==> src/rtl/uart_pkg.sv <==
// UART shared definitions: receiver/transmitter state set and the
// fill-threshold code mapping used by the RX interrupt.
package uart_pkg;

  typedef enum logic [2:0] {
    IDLE,
    START,
    DATA,
    PARITY,
    STOP0,
    STOP1
  } uart_state_t;

  // Code 0 means one byte; codes 1..7 mean twice the code.
  function automatic logic [4:0] thr_bytes(input logic [2:0] code);
    thr_bytes = (code == 3'd0) ? 5'd1 : {1'b0, code, 1'b0};
  endfunction

endpackage

==> src/rtl/uart_rx_if.sv <==
// UART RX register-block bus: FIFO drain, status,
// threshold and sticky error flags.
interface uart_rx_if;
  logic [2:0] i_threshold_value;
  logic       o_threshold;
  logic       i_fifo_rd_en;
  logic [7:0] o_fifo_rd_data;
  logic       i_fifo_clear;
  logic       o_fifo_full;
  logic       o_fifo_empty;
  logic       i_error_clear;
  logic       o_overflow_error;
  logic       o_parity_error;
  logic       o_frame_error;

  modport master (
    output i_threshold_value,
    output i_fifo_rd_en,
    output i_fifo_clear,
    output i_error_clear,
    input  o_threshold,
    input  o_fifo_rd_data,
    input  o_fifo_full,
    input  o_fifo_empty,
    input  o_overflow_error,
    input  o_parity_error,
    input  o_frame_error
  );

  modport slave (
    input  i_threshold_value,
    input  i_fifo_rd_en,
    input  i_fifo_clear,
    input  i_error_clear,
    output o_threshold,
    output o_fifo_rd_data,
    output o_fifo_full,
    output o_fifo_empty,
    output o_overflow_error,
    output o_parity_error,
    output o_frame_error
  );
endinterface

==> src/rtl/sync_fifo_with_clear.sv <==
// Single-clock FIFO with synchronous flush and an optional
// second read-data register.
module sync_fifo_with_clear #(
  parameter int DATA_WIDTH            = 8,
  parameter int DEPTH                 = 16,
  parameter int EXTRA_OUTPUT_REGISTER = 1,
  localparam int AW = (DEPTH > 1) ? $clog2(DEPTH) : 1
) (
  input  logic                  clk,
  input  logic                  rst_n,
  input  logic                  clear,
  input  logic                  wr_en,
  input  logic [DATA_WIDTH-1:0] wr_data,
  input  logic                  rd_en,
  output logic [DATA_WIDTH-1:0] rd_data,
  output logic                  full,
  output logic                  empty,
  output logic [AW:0]           count
);

  logic [DATA_WIDTH-1:0] mem [DEPTH];
  logic [AW-1:0]         wr_ptr;
  logic [AW-1:0]         rd_ptr;
  logic [DATA_WIDTH-1:0] rd_q;
  logic                  wr_ok;
  logic                  rd_ok;

  assign full  = (count == (AW+1)'(DEPTH));
  assign empty = (count == '0);
  assign wr_ok = wr_en && !full;
  assign rd_ok = rd_en && !empty;

  always_ff @(posedge clk) begin
    if (wr_ok) mem[wr_ptr] <= wr_data;
  end

  always_ff @(posedge clk) begin
    if (!rst_n || clear) begin
      wr_ptr <= '0;
      rd_ptr <= '0;
      count  <= '0;
    end else begin
      if (wr_ok) wr_ptr <= wr_ptr + AW'(1);
      if (rd_ok) rd_ptr <= rd_ptr + AW'(1);
      unique case ({wr_ok, rd_ok})
        2'b10:   count <= count + (AW+1)'(1);
        2'b01:   count <= count - (AW+1)'(1);
        default: count <= count;
      endcase
    end
  end

  always_ff @(posedge clk) begin
    if (!rst_n) rd_q <= '0;
    else if (rd_ok) rd_q <= mem[rd_ptr];
  end

  generate
    if (EXTRA_OUTPUT_REGISTER != 0) begin : g_xreg
      always_ff @(posedge clk) begin
        if (!rst_n) rd_data <= '0;
        else rd_data <= rd_q;
      end
    end else begin : g_noreg
      assign rd_data = rd_q;
    end
  endgenerate

endmodule

==> src/rtl/uart_rx.sv <==
// UART receiver: 16x oversampled deserialiser feeding an RX FIFO,
// with sticky error flags and a fill-level threshold.
module uart_rx
  import uart_pkg::*;
#(
  parameter int FIFO_DEPTH = 16
) (
  input  logic       clk,
  input  logic       rst_n,
  input  logic       i_parity,
  input  logic [1:0] i_data_bits,
  input  logic       i_stop_bits,
  input  logic       i_use_parity,
  input  logic       i_rx_strb,
  output logic       o_rx_strb_en,
  input  logic       i_uart_rx,
  uart_rx_if.slave   bus
);

  localparam int CW = $clog2(FIFO_DEPTH) + 1;

  logic        rx_m;
  logic        rx_s;
  uart_state_t state;
  logic [3:0]  tick;
  logic [2:0]  bit_cnt;
  logic [7:0]  shreg;
  logic [7:0]  sh_next;
  logic        par_acc;
  logic [1:0]  cfg_bits;
  logic        cfg_par_en;
  logic        cfg_stop2;
  logic        par_pend;
  logic        frm_pend;
  logic        done;
  logic        mid_bit;
  logic        end_bit;
  logic [2:0]  last_bit;
  logic [CW-1:0] fill;

  always_ff @(posedge clk) begin
    if (!rst_n) begin
      rx_m <= 1'b1;
      rx_s <= 1'b1;
    end else begin
      rx_m <= i_uart_rx;
      rx_s <= rx_m;
    end
  end

  assign mid_bit  = i_rx_strb && (tick == 4'd7);
  assign end_bit  = i_rx_strb && (tick == 4'd15);
  assign last_bit = 3'd4 + {1'b0, cfg_bits};
  assign sh_next  = {rx_s, shreg[7:1]};

  always_ff @(posedge clk) begin
    if (!rst_n) begin
      state        <= IDLE;
      o_rx_strb_en <= 1'b0;
      tick         <= '0;
      bit_cnt      <= '0;
      shreg        <= '0;
      par_acc      <= 1'b0;
      cfg_bits     <= '0;
      cfg_par_en   <= 1'b0;
      cfg_stop2    <= 1'b0;
      par_pend     <= 1'b0;
      frm_pend     <= 1'b0;
      done         <= 1'b0;
    end else begin
      done <= 1'b0;
      if (i_rx_strb) tick <= tick + 4'd1;
      unique case (state)
        IDLE: begin
          if (!rx_s) begin
            state        <= START;
            o_rx_strb_en <= 1'b1;
            tick         <= '0;
            bit_cnt      <= '0;
            cfg_bits     <= i_data_bits;
            cfg_par_en   <= i_use_parity;
            cfg_stop2    <= i_stop_bits;
            par_acc      <= i_parity;
            par_pend     <= 1'b0;
            frm_pend     <= 1'b0;
          end
        end
        START: begin
          if (mid_bit) begin
            tick    <= '0;
            bit_cnt <= '0;
            if (rx_s) begin
              state        <= IDLE;
              o_rx_strb_en <= 1'b0;
            end else begin
              state <= DATA;
            end
          end
        end
        DATA: begin
          if (end_bit) begin
            shreg   <= sh_next;
            par_acc <= par_acc ^ rx_s;
            bit_cnt <= bit_cnt + 3'd1;
            if (bit_cnt == last_bit) begin
              // Short words arrive in the top bits; right-justify them.
              shreg   <= sh_next >> (2'd3 - cfg_bits);
              tick    <= '0;
              bit_cnt <= '0;
              state   <= cfg_par_en ? PARITY : STOP0;
            end
          end
        end
        PARITY: begin
          if (end_bit) begin
            par_pend <= (rx_s != par_acc);
            tick     <= '0;
            bit_cnt  <= '0;
            state    <= STOP0;
          end
        end
        STOP0: begin
          if (end_bit) begin
            if (!rx_s) frm_pend <= 1'b1;
            tick    <= '0;
            bit_cnt <= '0;
            if (cfg_stop2) begin
              state <= STOP1;
            end else begin
              state        <= IDLE;
              o_rx_strb_en <= 1'b0;
              done         <= 1'b1;
            end
          end
        end
        STOP1: begin
          if (end_bit) begin
            if (!rx_s) frm_pend <= 1'b1;
            tick         <= '0;
            bit_cnt      <= '0;
            state        <= IDLE;
            o_rx_strb_en <= 1'b0;
            done         <= 1'b1;
          end
        end
        default: begin
          state        <= IDLE;
          o_rx_strb_en <= 1'b0;
        end
      endcase
    end
  end

  // A flag set in the same cycle as a clear must survive.
  always_ff @(posedge clk) begin
    if (!rst_n) begin
      bus.o_overflow_error <= 1'b0;
      bus.o_parity_error   <= 1'b0;
      bus.o_frame_error    <= 1'b0;
    end else begin
      if (bus.i_error_clear) begin
        bus.o_overflow_error <= 1'b0;
        bus.o_parity_error   <= 1'b0;
        bus.o_frame_error    <= 1'b0;
      end
      if (done) begin
        if (bus.o_fifo_full) bus.o_overflow_error <= 1'b1;
        if (par_pend)        bus.o_parity_error   <= 1'b1;
        if (frm_pend)        bus.o_frame_error    <= 1'b1;
      end
    end
  end

  always_ff @(posedge clk) begin
    if (!rst_n) bus.o_threshold <= 1'b0;
    else bus.o_threshold <=
      32'(fill) >= 32'(thr_bytes(bus.i_threshold_value));
  end

  sync_fifo_with_clear #(
    .DATA_WIDTH            (8),
    .DEPTH                 (FIFO_DEPTH),
    .EXTRA_OUTPUT_REGISTER (1)
  ) u_fifo (
    .clk     (clk),
    .rst_n   (rst_n),
    .clear   (bus.i_fifo_clear),
    .wr_en   (done),
    .wr_data (shreg),
    .rd_en   (bus.i_fifo_rd_en),
    .rd_data (bus.o_fifo_rd_data),
    .full    (bus.o_fifo_full),
    .empty   (bus.o_fifo_empty),
    .count   (fill)
  );

endmodule
==> src/flat_wrapper.sv <==
// flat-port wrapper written by rule: the top's interface ports become plain ports
module uart_rx_flat import uart_pkg::*;
#(
  parameter int FIFO_DEPTH = 16
)
  (clk, rst_n, i_parity, i_data_bits, i_stop_bits, i_use_parity, i_rx_strb, o_rx_strb_en, i_uart_rx, bus_i_threshold_value, bus_i_fifo_rd_en, bus_i_fifo_clear, bus_i_error_clear, bus_o_threshold, bus_o_fifo_rd_data, bus_o_fifo_full, bus_o_fifo_empty, bus_o_overflow_error, bus_o_parity_error, bus_o_frame_error);
  uart_rx_if bus_i ();
  input  logic clk;
  input  logic rst_n;
  input  logic i_parity;
  input  logic [1:0] i_data_bits;
  input  logic i_stop_bits;
  input  logic i_use_parity;
  input  logic i_rx_strb;
  output logic o_rx_strb_en;
  input  logic i_uart_rx;
  input wire logic [$bits(bus_i.i_threshold_value)-1:0] bus_i_threshold_value;
  input wire logic [$bits(bus_i.i_fifo_rd_en)-1:0] bus_i_fifo_rd_en;
  input wire logic [$bits(bus_i.i_fifo_clear)-1:0] bus_i_fifo_clear;
  input wire logic [$bits(bus_i.i_error_clear)-1:0] bus_i_error_clear;
  output wire logic [$bits(bus_i.o_threshold)-1:0] bus_o_threshold;
  output wire logic [$bits(bus_i.o_fifo_rd_data)-1:0] bus_o_fifo_rd_data;
  output wire logic [$bits(bus_i.o_fifo_full)-1:0] bus_o_fifo_full;
  output wire logic [$bits(bus_i.o_fifo_empty)-1:0] bus_o_fifo_empty;
  output wire logic [$bits(bus_i.o_overflow_error)-1:0] bus_o_overflow_error;
  output wire logic [$bits(bus_i.o_parity_error)-1:0] bus_o_parity_error;
  output wire logic [$bits(bus_i.o_frame_error)-1:0] bus_o_frame_error;
  assign bus_i.i_threshold_value = bus_i_threshold_value;
  assign bus_i.i_fifo_rd_en = bus_i_fifo_rd_en;
  assign bus_i.i_fifo_clear = bus_i_fifo_clear;
  assign bus_i.i_error_clear = bus_i_error_clear;
  assign bus_o_threshold = bus_i.o_threshold;
  assign bus_o_fifo_rd_data = bus_i.o_fifo_rd_data;
  assign bus_o_fifo_full = bus_i.o_fifo_full;
  assign bus_o_fifo_empty = bus_i.o_fifo_empty;
  assign bus_o_overflow_error = bus_i.o_overflow_error;
  assign bus_o_parity_error = bus_i.o_parity_error;
  assign bus_o_frame_error = bus_i.o_frame_error;
  uart_rx #(.FIFO_DEPTH(FIFO_DEPTH)) u_core (.clk(clk), .rst_n(rst_n), .i_parity(i_parity), .i_data_bits(i_data_bits), .i_stop_bits(i_stop_bits), .i_use_parity(i_use_parity), .i_rx_strb(i_rx_strb), .o_rx_strb_en(o_rx_strb_en), .i_uart_rx(i_uart_rx), .bus(bus_i));
endmodule
==> config.mk <==
export PLATFORM = asap7
export DESIGN_NAME = uart_rx_flat
export DESIGN_NICKNAME = d
export VERILOG_FILES = /design/src/rtl/uart_pkg.sv /design/src/rtl/uart_rx_if.sv /design/src/rtl/sync_fifo_with_clear.sv /design/src/rtl/uart_rx.sv /design/src/flat_wrapper.sv
export SDC_FILE = /design/constraint.sdc
export NUM_CORES = 1
export LEC_CHECK = 0
export ABC_CLOCK_PERIOD_IN_PS = 465
export BUFFER_PORTS_ARGS = -buffer_cell BUFx2_ASAP7_75t_R
export CAP_MARGIN = 20
export CORE_ASPECT_RATIO = 1.75
export CORE_UTILIZATION = 67
export CORNER = BC
export DETAILED_ROUTE_END_ITERATION = 10
export GPL_TIMING_DRIVEN = 0
export PLACE_DENSITY = 0.93
export SYNTH_ARGS = -nofsm -noshare
export SYNTH_HDL_FRONTEND = slang
export SYNTH_HIERARCHICAL = 1
export SYNTH_MINIMUM_KEEP_SIZE = 0
export SYNTH_SLANG_ARGS = --single-unit
==> constraint.sdc <==
# times in ps, capacitances in fF
create_clock -name clk -period 465 [get_ports clk]
set_clock_uncertainty 5 [all_clocks]
set_input_delay 23.25 -clock clk [delete_from_list [all_inputs] [get_ports clk]]
set_output_delay 23.25 -clock clk [all_outputs]
set_load 5 [all_outputs]
== Word-level counts from Yosys, hierarchy flattened ==
Memories as Yosys holds them, arrays and structs flattened. A register that Yosys moved wholly into a read port is not among the register bits.
Cells that the tools add are included.

* Bits in latches: 0
* Register bits: 54
* Memories kept: 1
* Bits in read-only memories: 0
* Bits in writable memories: 128
* Word-level logic and storage cells: 144
* Input port bits: 15
* Output and inout bits: 15

* Div/mod/pow operators: 0
* $mul: 0
* Equality and inequality tests: 24
* Shifts and indexed selects: 1
* Reductions and logical operators: 28
* Mux-type cells: 56
* $lt $le $gt $ge: 1
* Bitwise logic cells: 3
* Add/sub/neg operators: 8

{| class="wikitable"
|+ Memory list
! name !! depth !! width !! rd ports !! clocked after memory_dff !! write ports !! line !! source
|-
| u_core.u_fifo.mem || 16 || 8 || 1 || 1 || 1 || sync_fifo_with_clear.sv:21 || <nowiki>logic [DATA_WIDTH-1:0] mem [DEPTH];</nowiki>
|}

{| class="wikitable"
|+ Operators with widths
! kind !! number
|-
| $mux W3 || 13
|-
| $mux W4 || 7
|-
| $mux W1 || 25
|-
| $ne A2 B1 Y1 const B || 9
|-
| $pmux W3 S6 || 1
|-
| $pmux W4 S4 || 1
|-
| $reduce_and A7 Y1 || 2
|-
| $add A4 B1 Y4 const B || 3
|-
| $pmux W3 S4 || 1
|-
| $pmux W5 S2 || 1
|-
| $mux W8 || 1
|-
| $pmux W1 S2 || 4
|-
| $reduce_bool A2 Y1 || 4
|-
| $shr A8 B2 Y8 || 1
|-
| $eq A3 B2 Y1 const B || 2
|-
| $eq A3 B3 Y1 const B || 2
|-
| $logic_not A3 Y1 || 2
|-
| $ne A2 B2 Y1 const B || 3
|-
| $reduce_and A3 Y1 || 2
|-
| $add A5 B1 Y5 const B || 1
|-
| $eq A5 B5 Y1 const B || 1
|-
| $ge A5 B5 Y1 || 1
|-
| $logic_not A5 Y1 || 1
|-
| $pmux W1 S5 || 1
|-
| other kinds (23) || 32
|}

== Depth between registers and ports, before layout ==
Gate-level depths: netlist (run 1).

* Depth in word-level cells: 5
* Gate-level depth with buffers: 11
* Depth with buffers taken out: 11

== Modules after synthesis ==
Netlist (run 1), hierarchy kept.

{| class="wikitable"
|+ By module, submodules not included
! module !! area each (um^2) !! cells each !! times used !! sequential area each (um^2)
|-
| sync_fifo_with_clear || 106.113 || 824 || 1 || 45.781
|-
| uart_rx || 28.591 || 236 || 1 || 9.623
|}

== Least setup slack after synthesis (run 1) ==
Ideal clock, no wire load.

* Path kind: reg2reg
* From: register u_core.u_fifo.count[2]
* To: register u_core.u_fifo.count[3]
* Cell stages (with the launch flop): 12
* Clock period less this slack: 276.4 ps
* Data required time: 452.4 ps
* Library setup time: 7.6 ps
* Buffers on the path: 1
* Path slack: 188.6 ps
* Arrival time: 263.8 ps
* Cells stage by stage: DFFHQNx1 > AND4x2 > AOI21x1 > BUFx2 > AND2x2 > FAx1 > INVx1 > FAx1 > INVx1 > OR3x4 > AND4x1 > AO21x1

* Longest elaborated chain between the ends: 5
* Elaborated cells on any way between the ends: 12
* Classes of those cells: 2 x add/sub; 3 x eq/ne; 1 x mux; 6 x reduce/logical

{| class="wikitable"
|+ RTL lines
! element !! line !! source
|-
| from (decl) || sync_fifo_with_clear.sv:18 || <nowiki>output logic [AW:0] count</nowiki>
|-
| from (signal assigned) || sync_fifo_with_clear.sv:46 || <nowiki>2'b10: count <= count + (AW+1)'(1);</nowiki>
|-
| from (signal assigned) || sync_fifo_with_clear.sv:47 || <nowiki>2'b01: count <= count - (AW+1)'(1);</nowiki>
|-
| from (signal assigned) || sync_fifo_with_clear.sv:48 || <nowiki>default: count <= count;</nowiki>
|-
| $eq A5 B5 Y1 or $logic_not A5 Y1 (tied branches) || sync_fifo_with_clear.sv:28, sync_fifo_with_clear.sv:29 ||
|-
| $logic_not A1 Y1, on equally long branches || sync_fifo_with_clear.sv:30, sync_fifo_with_clear.sv:31 ||
|-
| $logic_and A1 B1 Y1, on equally long branches || sync_fifo_with_clear.sv:30, sync_fifo_with_clear.sv:31 ||
|-
| $eq A2 B1 Y1 or $eq A2 B2 Y1 (tied branches) || sync_fifo_with_clear.sv:45 || <nowiki>unique case ({wr_ok, rd_ok})</nowiki>
|-
| $pmux W5 S2 or $reduce_bool A2 Y1 (tied branches) || n/a ||
|}

Several ways; a longest one is shown, not always the timed one.
A chain may end at the register's enable or synchronous reset.

== Worst setup path in the final report (run 1) ==
Ends and elaborated chain as after synthesis.

==> results by group, run 1 <==
Outcome
  – Outcome: finished, final reports clean

GRT
  – Largest net degree at the start of global routing: 17
  – GRT Residual Overflow: 0
  – Number of global-route vias before repair: 9,217
  – GRT Util Overall: 13.4%
  – First-pass GRT wire length: 4500 um

Clocking
  – Total setup buffers inserted after CTS: 0
  – CTS buffer count: 17
  – Clock sink count: 190
  – # H-tree levels: 4
  – Clock Tree Root: BUFx4
  – Clock transition at path regs: 14 ps
  – CTS Buffer Depth: 2
  – Clock insertion delay at the later pin of the skew report: 65 ps
  – CTS tree: built

Final layout
  – Layout area overhead: 10.4%
  – N_diodes: 0
  – Share of layout cells above drive strength 1: 35.4%
  – Nets: 1,154

Logic synthesis
  – Mean Syn Cell Area: 0.127 um2
  – Post-synth top area share: 41.1%
  – Top post-synthesis cells by area: DFFHQNx1 41%, NAND2x1 8.6%, OA211x2 8.0%
  – Sequential area share after synthesis: 41.1%
  – Synthesized flop and latch total: 190
  – Syn. warnings: 34
  – Cell area after synthesis: 135 um2
  – Xor and xnor fraction of the mapped netlist area: 1.32%
  – Netlist cell types: 41
  – Cells after synthesis: 1,060
  – Synth area leader: DFFHQNx1
  – Fraction of the mapped netlist area in adder cells: 0.400%
  – Post-synthesis simple-gate area fraction: 24.2%
  – Post-synthesis compound-gate area fraction: 23.8%
  – Main combinational cell family by area after synthesis: simple AND/OR/NAND/NOR gates
  – Syn nets: 1,077

Route
  – M4 Wirelength: 223 um
  – Initial drt markers: 180
  – Drt drc: 0
  – First-pass DRT Iterations: 4
  – Post-DR wirelength/cell: 2.25 um
  – Via count: 9,745
  – M2 WL: 830 um
  – Vias per cell: 7.57
  – DRT antenna net count: 0
  – M3 WL: 1670 um
  – Total wire length: 2900 um

Timing
  – Measured slew at the worst slew-check pin: 59.4 ps
  – Hold Vio Cnt, Final: 0
  – Worst Slack Setup Final: 166 ps
  – Final period util: 64.3%
  – Relative slew slack: 81.4%
  – Count of pins over their slew limit: 0
  – Minimum clock period: 299 ps
  – Setup repair after global routing missed its margin: false
  – FMAX: 3.34 GHz
  – Final setup viols: 0
  – Setup_tns: 0 ps

Worst setup path
  – Critical Path End Type: flip-flop
  – FF-to-FF setup slack: 166 ps
  – WP buf/inv: 3
  – Worst Path Required: 523 ps
  – CP max stage delay: 47 ps
  – Worst path depth: 11
  – Worst path arrival time: 357 ps
  – Slowest CP cell: DFFHQNx1
  – Critical path peak fanout: 10
  – Reg2reg start: u_core/u_fifo/count[2]$_SDFFE_PP0P_
  – CP startpoint: u_core/u_fifo/count[2]$_SDFFE_PP0P_
  – Kind of critical path: reg2reg
  – Startpoint types: flip-flop
  – Worst setup path endpoint: u_core/u_fifo/count[3]$_SDFFE_PP0P_
  – Reg2reg path depth: 11
  – RR Endpoint: u_core/u_fifo/count[3]$_SDFFE_PP0P_
  – CP delay by family, top: simple AND/OR/NAND/NOR gates
  – CP Cell Sequence: AND4x2 -> AOI21x1 -> BUFx2 -> AND2x2 -> FAx1 -> INVx1 -> FAx1 -> INVx1 -> OR3x4 -> AND4x1 -> AO21x1

Power and ir drop
  – Worst VDD drop: 0.00593 V
  – Pleak: 106 nW
  – Power per Cell Area: 9080 nW/um2

Floorplanning
  – Die area: 264 um2
  – I/O pin count: 30
  – Core ar.: 199 um2
  – Die width: 12.7 um
  – Initial Utilization: 67.6%
  – Row count: 69
  – Die extent in y: 20.8 um

Hold path
  – Worst Hold Class: in2reg

Run
  – Max-Cap Viols: 0

Placed design
  – Pre-CTS WS: 167 ps
  – Number of port buffers: 29
  – GP Congestion: 0.627
  – DPL Wire Length: 2130 um
==> cell families after synthesis <==
| logic type | after synthesis |
|---|---|
| compound gates | 303 |
| xor+xnor | 11 |
| fa+ha+maj | 3 |
| buf+inv | 213 |
| flops | 190 |
| simple gates | 340 |
==> placed cells by master (no fill, tap or decap), drive strengths merged <==
cell,Yosys,layout
DFFHQN,190,190
BUF,78,162
INV,135,140
NAND2,133,133
AO21,118,118
NOR2,94,94
OA211,92,92
OA21,56,56
AND2,29,29
OR3,20,20
AND3,19,19
OA33,14,14
OR5,11,11
AND5,10,10
XNOR2,8,8
OR2,8,8
AND4,7,7
AO32,6,6
OR4,6,6
AOI21,5,5
OAI21,5,5
XOR2,3,3
NOR3,3,3
OAI22,2,2
OA31,2,2
FA,2,2
AO22,1,1
MAJ,1,1
AOI211,1,1
AO221,1,1
==> stage by stage <==
step	util, %	instance area (um2)	cells	power [mW]	hold slack [ps]
floorplan	-	135	1060	0.791	22.8
global placement	70.7	141	1227	0.807	25.7
detailed placement	70.7	141	1227	0.809	26.6
CTS	74.6	149	1287	1.35	1.97
global route	74.6	149	1287	1.37	1.17
finish	74.6	149	1287	1.35	2.97
==> layer usage <==
layer	track usage, %	part of all wire, %	vias up
M7	0	0	-
M4	2.74	7.7	147
M5	6.10	6.2	0
M3	32.6	57	722
M2	22.9	29	5162
M6	0	0	0
M1	-	-	3714
==> worst min-delay path by stage <==
stage,start,end,slack [ps],cells after the start
finish,bus_i_threshold_value[1],u_core/bus.o_threshold$_SDFF_PN0_,3,5
global route,bus_i_threshold_value[1],u_core/bus.o_threshold$_SDFF_PN0_,1,5
CTS,bus_i_threshold_value[1],u_core/bus.o_threshold$_SDFF_PN0_,2,5
detailed placement,u_core/rx_m$_SDFF_PN1_,u_core/rx_s$_SDFF_PN1_,27,1
global placement,u_core/rx_m$_SDFF_PN1_,u_core/rx_s$_SDFF_PN1_,26,1
floorplan,i_uart_rx,u_core/rx_m$_SDFF_PN1_,23,1
==> state kept, by name, summed over array words and instances (netlist names), 2 cells and up <==
name	flops
u_core/u_fifo/mem	128
u_core/shreg	8
u_core/u_fifo/rd_data	8
u_core/u_fifo/rd_q	8
u_core/u_fifo/count	5
u_core/tick	4
u_core/u_fifo/rd_ptr	4
u_core/u_fifo/wr_ptr	4
u_core/bit_cnt	3
u_core/state	3
u_core/cfg_bits	2
==> where the power goes <==
group          leakage (nW)  internal, mW  switching [mW]
Combinational          74.3        0.0741          0.0896
Sequential             26.0         0.629         0.00610
Clock                  5.31         0.320           0.232
==> final cells by class <==
type	instances	area, um2
Clock buffer	26	5.25
Buffer	78	6.43
Timing Repair Buffer	58	4.23
Sequential cell	190	55.4
Multi-Input combinational cell	657	66.9
Clock inverter	5	0.452
Inverter	135	5.93
Tap cell	138	4.02
Fill cell	911	50.5
==> cell usage after synthesis <==
master    number
DFFHQNx1     190
INVx1        133
NAND2x1      133
AO21x1       108
NOR2x1        94
OA211x2       92
OA21x2        56
BUFx2         55
AND2x2        29
AND3x1        19
OR3x1         18
BUFx3         16
OA33x2        14
OR5x1         11
AO21x2        10
AND5x2         9
BUFx6f         7
XNOR2x2        7
AO32x1         6
OR2x2          6
AOI21x1        5
OAI21x1        5
AND4x1         4
OR4x1          4
AND4x2         3
NOR3x1         3
XOR2x2         3
FAx1           2
INVx2          2
OA31x2         2
OAI22x1        2
OR3x4          2
OR4x2          2
AND5x1         1
AO221x1        1
AO22x1         1
AOI211x1       1
MAJx2          1
OR2x4          1
OR2x6          1
XNOR2x1        1
==> timing repair <==
action | 4_1_cts | 5_1_grt
hold buffers | 29 | 0
hold endpoints to repair | 24 | 0
gates resized for setup | 0 | 0
setup endpoints to repair | 0 | 0
==> worst register-to-register path, stage by stage, from the launching register on <==
cell and delay [ps]:
DFFHQNx1 47, AND4x2 38, AOI21x1 20, BUFx2 30, AND2x2 27, FAx1 21, INVx1 15, FAx1 22
INVx1 9, OR3x4 33, AND4x1 16, AO21x1 17
(Power assumes the default switching activity.)
==> run 2, diff against run 1 <==
Settings changed: ABC_CLOCK_PERIOD_IN_PS 465 to 310, CORE_UTILIZATION 67 to 62, PLACE_DENSITY 0.93 to 0.88.
Clock period 465 ps to 310 ps, I/O delays scaled along.
==> results by group, run 2 (synthesis results as in run 1) <==
Outcome
  – Outcome: finished, final reports clean (unchanged)

Hold path
  – Worst Hold Class: in2reg (unchanged)

Placed design
  – Placed Area: 141 um2 (about the same)
  – DPL Wire Length: 2080 um (was 2130 um)
  – Placed Cells: 1,231 (was 1,227)
  – Number of port buffers: 29 (unchanged)
  – GP Congestion: 0.607 (was 0.627)
  – Pre-CTS WS: 12.9 ps (was 167 ps)

Worst setup path
  – Critical path peak fanout: 10 (unchanged)
  – Critical Path End Type: flip-flop (unchanged)
  – Worst path arrival time: 355 ps (was 357 ps)
  – Worst Path Required: 369 ps (was 523 ps)
  – CP delay by family, top: simple AND/OR/NAND/NOR gates (unchanged)
  – WP buf/inv: 3 (unchanged)
  – CP max stage delay: 47 ps (about the same)
  – Slowest CP cell: DFFHQNx1 (unchanged)
  – CP Cell Sequence: AND4x2 -> AOI21x1 -> BUFx2 -> AND2x2 -> FAx1 -> INVx1 -> FAx1 -> INVx1 -> OR3x4 -> AND4x1 -> AO21x1 (unchanged)
  – Startpoint types: flip-flop (unchanged)
  – Kind of critical path: reg2reg (unchanged)

Route
  – DRT antenna net count: 0 (unchanged)
  – M3 WL: 1670 um (about the same)
  – M4 Wirelength: 194 um (was 223 um)
  – M2 WL: 848 um (was 830 um)
  – Via count: 9,541 (was 9,745)
  – Initial drt markers: 176 (was 180)
  – Drt drc: 0 (unchanged)
  – First-pass DRT Iterations: 4 (unchanged)
  – Vias per cell: 7.34 (was 7.57)
  – Post-DR wirelength/cell: 2.16 um (was 2.25 um)
  – Total wire length: 2810 um (was 2900 um)
  – Top sig layer: M5 (unchanged)

GRT
  – GRT Util Overall: 12.1% (was 13.4%)
  – First-pass GRT wire length: 4350 um (was 4500 um)
  – Largest net degree at the start of global routing: 17 (unchanged)
  – GRT Residual Overflow: 0 (unchanged)
  – Number of global-route vias before repair: 8,728 (was 9,217)

Clocking
  – PostCTS Resize Cnt: 0 (unchanged)
  – Clock Tree Root: BUFx4 (unchanged)
  – Clock transition at path regs: 15 ps (was 14 ps)
  – Total setup buffers inserted after CTS: 0 (unchanged)
  – # H-tree levels: 4 (unchanged)
  – CTS Buffer Depth: 2 (unchanged)
  – CTS tree: built (unchanged)
  – Clock insertion delay at the later pin of the skew report: 65 ps (about the same)
  – Clock sink count: 190 (unchanged)
  – CTS buffer count: 17 (unchanged)
  – CTS Hold Bufs: 37 (was 29)

Timing
  – Setup_tns: 0 ps (unchanged)
  – Count of pins over their slew limit: 0 (unchanged)
  – Relative slew slack: 82.3% (was 81.4%)
  – Final setup viols: 0 (unchanged)
  – Final period util: 95.7% (was 64.3%)
  – Hold Vio Cnt, Final: 0 (unchanged)
  – WHS: 4.71 ps (was 2.97 ps)
  – Worst Slack Setup Final: 13.2 ps (was 166 ps)
  – Setup repair after global routing missed its margin: false (unchanged)
  – Minimum clock period: 297 ps (was 299 ps)
  – Measured slew at the worst slew-check pin: 56.6 ps (was 59.4 ps)
  – FMAX: 3.37 GHz (was 3.34 GHz)

Final layout
  – Sequential cell area: 55.4 um2 (unchanged)
  – Final non-filler cell total: 1,300 (was 1,287)
  – Commonest non-fill, non-tap cell in the layout: DFFHQNx1 (unchanged)
  – Design Area, Final: 149 um2 (about the same)
  – Area of the multi-input gates: 66.9 um2 (unchanged)
  – Fillers: 1,050 (was 911)
  – Nets: 1,162 (was 1,154)
  – Layout area overhead: 10.6% (was 10.4%)
  – Share of layout cells above drive strength 1: 35.9% (was 35.4%)
  – Largest reg by FF count: u_core/u_fifo/mem (unchanged)
  – Most frequent cells in the layout: 190 x DFFHQNx1, 133 x INVx1, 133 x NAND2x1, 122 x BUFx2, 108 x AO21x1 (was 190 x DFFHQNx1, 133 x INVx1, 133 x NAND2x1, 116 x BUFx2, 108 x AO21x1)
  – Largest register FFs: 128 (unchanged)
  – N_diodes: 0 (unchanged)

Run
  – Max-Cap Viols: 0 (unchanged)

Floorplanning
  – I/O pin count: 30 (unchanged)
  – Die width: 13.1 um (was 12.7 um)
  – Die area: 283 um2 (was 264 um2)
  – Row count: 71 (was 69)
  – Initial Utilization: 63.5% (was 67.6%)
  – Die extent in y: 21.5 um (was 20.8 um)
  – Core ar.: 212 um2 (was 199 um2)

Power and ir drop
  – Worst VDD drop: 0.00649 V (was 0.00593 V)
  – Power per Cell Area: 13,000 nW/um2 (was 9080 nW/um2)
  – Pleak: 105 nW (was 106 nW)
-- run 2: cell count changes in the layout (fill, tap and decap cells not counted), sizes merged --
| cell | delta |
|---|---|
| CKINVDC | +2 |
| INV | +4 |
| BUF | +3 |
-- run 2: area by class of cell --
cell class              instances  area share, %
clock inverters                11          0.919
multi-input cells             657           44.9
flip-flops and latches        190           37.2
clock buffers                  21           2.70
inverters                     135           3.98
plain buffers                  78           4.31
repair buffers                 66           3.23
well taps                     142           2.78
-- run 2: report_power, final --
group	leakage [nW]	switching [mW]	internal [mW]	total, mW
clock	4.50	0.363	0.382	0.745
sequential	26.0	0.00886	0.943	0.952
combinational	74.7	0.132	0.113	0.245
total	105	0.504	1.44	1.94
-- run 2: layer usage --
metal,up-vias,GRT usage (%)
M1,3733,-
M2,5170,21.3
M3,552,30.3
M4,86,2.01
M5,0,4.29
M6,0,0
M7,-,0
-- run 2: path summary, 6_finish.rpt --
path                                                            end                                start  cells past startpoint  slack, ps
worst max register to register  u_core/u_fifo/count[3]$_SDFFE_PP0P_  u_core/u_fifo/count[2]$_SDFFE_PP0P_                     11         13
worst max-delay path            u_core/u_fifo/count[3]$_SDFFE_PP0P_  u_core/u_fifo/count[2]$_SDFFE_PP0P_                     11         13
worst min register to register               u_core/rx_s$_SDFF_PN1_               u_core/rx_m$_SDFF_PN1_                      1         26
worst min-delay path                u_core/cfg_bits[0]$_SDFFE_PN0P_                       i_data_bits[0]                      5          5
-- run 2: through the flow --
stage / total power [mW] / utilization, %
floorplan: 1.19 / -
global placement: 1.21 / 66.4
detailed placement: 1.21 / 66.4
CTS: 1.94 / 70.2
global route: 1.98 / 70.2
finish: 1.94 / 70.2
-- run 2: worst register-to-register path, stage by stage, from the launching register on --
cell	delay (ps)
DFFHQNx1	47
AND4x2	37
AOI21x1	19
BUFx2	30
AND2x2	27
FAx1	21
INVx1	15
FAx1	22
INVx1	9
OR3x4	33
AND4x1	15
AO21x1	16
==> run 3, diff against run 2 <==
Settings changed: CELL_PAD_IN_SITES_DETAIL_PLACEMENT set to 1, CELL_PAD_IN_SITES_GLOBAL_PLACEMENT set to 1, CORE_UTILIZATION 62 to 50, PLACE_DENSITY 0.88 to 0.87, SLEW_MARGIN set to 0.
==> results by group, run 3 (synthesis results as in run 1) <==
Outcome
  – Outcome: finished, final reports clean (unchanged)

GRT
  – GRT Residual Overflow: 0 (unchanged)
  – Busiest grt layer: M3 (unchanged)
  – M3 Use GR: 29.6% (was 30.3%)
  – Number of global-route vias before repair: 9,298 (was 8,728)
  – Largest net degree at the start of global routing: 17 (unchanged)
  – M2 usage: 19.7% (was 21.3%)
  – GRT Util Overall: 11.6% (was 12.1%)
  – First-pass GRT wire length: 4890 um (was 4350 um)
  – M4 Use GR: 2.29% (was 2.01%)

Worst setup path
  – CP startpoint: u_core/u_fifo/count[2]$_SDFFE_PP0P_ (unchanged)
  – Reg2reg path depth: 11 (unchanged)
  – RR Endpoint: u_core/u_fifo/count[3]$_SDFFE_PP0P_ (unchanged)
  – Reg2reg start: u_core/u_fifo/count[2]$_SDFFE_PP0P_ (unchanged)
  – CP delay by family, top: simple AND/OR/NAND/NOR gates (unchanged)
  – Kind of critical path: reg2reg (unchanged)
  – Startpoint types: flip-flop (unchanged)
  – CP Cell Sequence: AND4x2 -> AOI21x1 -> BUFx4f -> AND2x2 -> FAx1 -> INVx1 -> FAx1 -> INVx1 -> OR3x4 -> AND4x1 -> AO21x1 (was AND4x2 -> AOI21x1 -> BUFx2 -> AND2x2 -> FAx1 -> INVx1 -> FAx1 -> INVx1 -> OR3x4 -> AND4x1 -> AO21x1)
  – Worst setup path endpoint: u_core/u_fifo/count[3]$_SDFFE_PP0P_ (unchanged)
  – Worst path depth: 11 (unchanged)
  – CP max stage delay: 46 ps (was 47 ps)
  – Slowest CP cell: DFFHQNx1 (unchanged)
  – Worst path arrival time: 348 ps (was 355 ps)
  – Worst Path Required: 360 ps (was 369 ps)
  – Critical Path End Type: flip-flop (unchanged)
  – FF-to-FF setup slack: 12 ps (was 13 ps)
  – WP buf/inv: 3 (unchanged)
  – Critical path peak fanout: 10 (unchanged)

Floorplanning
  – Row count: 80 (was 71)
  – Initial Utilization: 50.4% (was 63.5%)
  – Die width: 14.4 um (was 13.1 um)
  – Die extent in y: 23.7 um (was 21.5 um)
  – I/O pin count: 30 (unchanged)
  – Core ar.: 267 um2 (was 212 um2)
  – Die area: 342 um2 (was 283 um2)

Final layout
  – Commonest non-fill, non-tap cell in the layout: DFFHQNx1 (unchanged)
  – Design Area, Final: 152 um2 (was 149 um2)
  – Fillers: 1,851 (was 1,050)
  – Most frequent cells in the layout: 190 x DFFHQNx1, 133 x INVx1, 133 x NAND2x1, 114 x BUFx2, 108 x AO21x1 (was 190 x DFFHQNx1, 133 x INVx1, 133 x NAND2x1, 122 x BUFx2, 108 x AO21x1)
  – N_diodes: 0 (unchanged)
  – Largest reg by FF count: u_core/u_fifo/mem (unchanged)
  – Nets: 1,154 (was 1,162)
  – Largest register FFs: 128 (unchanged)
  – Share of layout cells above drive strength 1: 35.5% (was 35.9%)
  – Layout area overhead: 12.5% (was 10.6%)

Run
  – Max-Cap Viols: 0 (unchanged)

Placed design
  – DPL Wire Length: 2380 um (was 2080 um)
  – GP Congestion: 0.604 (was 0.607)
  – Number of port buffers: 29 (unchanged)
  – Placed Area: 141 um2 (about the same)

Route
  – DRT antenna net count: 0 (unchanged)
  – Drt drc: 0 (unchanged)
  – Vias per cell: 7.22 (was 7.34)
  – First-pass DRT Iterations: 4 (unchanged)
  – Via count: 9,457 (was 9,541)
  – Total wire length: 3220 um (was 2810 um)
  – Initial drt markers: 173 (was 176)
  – Post-DR wirelength/cell: 2.45 um (was 2.16 um)

Timing
  – Final period util: 96.1% (was 95.7%)
  – Count of pins over their slew limit: 0 (unchanged)
  – Setup_tns: 0 ps (unchanged)
  – FMAX: 3.36 GHz (was 3.37 GHz)
  – Final setup viols: 0 (unchanged)
  – Hold Vio Cnt, Final: 0 (unchanged)
  – Setup repair after global routing missed its margin: false (unchanged)
  – Measured slew at the worst slew-check pin: 66.5 ps (was 56.6 ps)
  – Relative slew slack: 79.2% (was 82.3%)
  – Minimum clock period: 298 ps (was 297 ps)

Power and ir drop
  – Worst VDD drop: 0.00696 V (was 0.00649 V)
  – Switching share of power: 23.4% (was 26.0%)
  – Psw: 537 uW (was 504 uW)
  – Clock network power share: 47.6% (was 38.4%)
  – Comb power frac: 10.8% (was 12.6%)
  – Int Pwr: 1.76 mW (was 1.44 mW)
  – Sequential power share: 41.6% (was 49.0%)
  – Power per Cell Area: 15,100 nW/um2 (was 13,000 nW/um2)
  – Pleak: 108 nW (was 105 nW)

Clocking
  – Clock sink count: 190 (unchanged)
  – Clock transition at path regs: 11 ps (was 15 ps)
  – CTS buffer count: 17 (unchanged)
  – CTS tree: built (unchanged)
  – CTS Buffer Depth: 2 (unchanged)
  – Clock Tree Root: BUFx8 (was BUFx4)
  – Clock insertion delay at the later pin of the skew report: 63 ps (was 65 ps)
  – # H-tree levels: 4 (unchanged)

Hold path
  – Worst Hold Class: in2reg (unchanged)
## run 3: power by group through the flow
stage | sequential (mW) | clock [mW] | combinational (mW)
floorplan | 0.983 | 0 | 0.203
global placement | 0.984 | 0 | 0.229
detailed placement | 0.984 | 0 | 0.232
CTS | 0.955 | 1.10 | 0.240
global route | 0.954 | 1.13 | 0.251
finish | 0.955 | 1.09 | 0.247
## run 3: metal layers
layer / vias up / wire length (um)
M1: 3716 / -
M2: 5287 / 1000
M3: 383 / 1940
M4: 71 / 154
M5: 0 / 113
M6: 0 / 0
M7: - / 0
## run 3: repair_timing
action / in CTS / in global routing
setup buffers: 0 / 1
gates resized for setup: 0 / 2
endpoints found under the hold margin: 26 / 0
hold buffers: 28 / 0
setup endpoints to repair: 0 / 1
## run 3: worst min path at each step
stage | slack, ps | from | cells after the start | end
after floorplan | 15 | i_uart_rx | 1 | u_core/rx_m$_SDFF_PN1_
after global placement | 26 | u_core/rx_m$_SDFF_PN1_ | 1 | u_core/rx_s$_SDFF_PN1_
after detailed placement | 26 | u_core/rx_m$_SDFF_PN1_ | 1 | u_core/rx_s$_SDFF_PN1_
after CTS | 0.9 | i_data_bits[1] | 5 | u_core/cfg_bits[1]$_SDFFE_PN0P_
after global routing | 5 | i_rx_strb | 5 | u_core/tick[0]$_SDFF_PN0_
final | 6 | i_rx_strb | 5 | u_core/tick[0]$_SDFF_PN0_
## run 3: stage by stage
step	power [mW]	cells	utilization [%]	setup WS (ps)	hold slack, ps
global placement	1.21	1249	53.0	11.9	25.8
detailed placement	1.22	1249	53.0	6.79	26.4
finish	2.29	1310	56.8	12.0	5.63
floorplan	1.19	1060	-	33.6	15.1
global route	2.33	1310	56.8	1.58	4.57
CTS	2.29	1309	56.7	2.52	0.950
## run 3: cell type report
| type | instances | area, um2 | share of cell area (%) |
|---|---|---|---|
| sequential | 190 | 55.4 | 36.5 |
| buffer | 78 | 6.47 | 4.27 |
| timing repair buffer | 58 | 4.24 | 2.80 |
| clock buffer | 28 | 7.57 | 4.99 |
| clock inverter | 4 | 0.365 | 0.240 |
| inverter | 135 | 5.93 | 3.91 |
| tap | 160 | 4.67 | 3.08 |
| multi-input combinational | 657 | 66.9 | 44.2 |
## run 3: worst reg2reg max path, delay by kind of cell, from the launching register on
kind | cells | stage delay, ps
fa+ha+maj | 2 | 44
buf+inv | 3 | 51
flops | 1 | 46
compound gates | 2 | 37
simple gates | 4 | 109
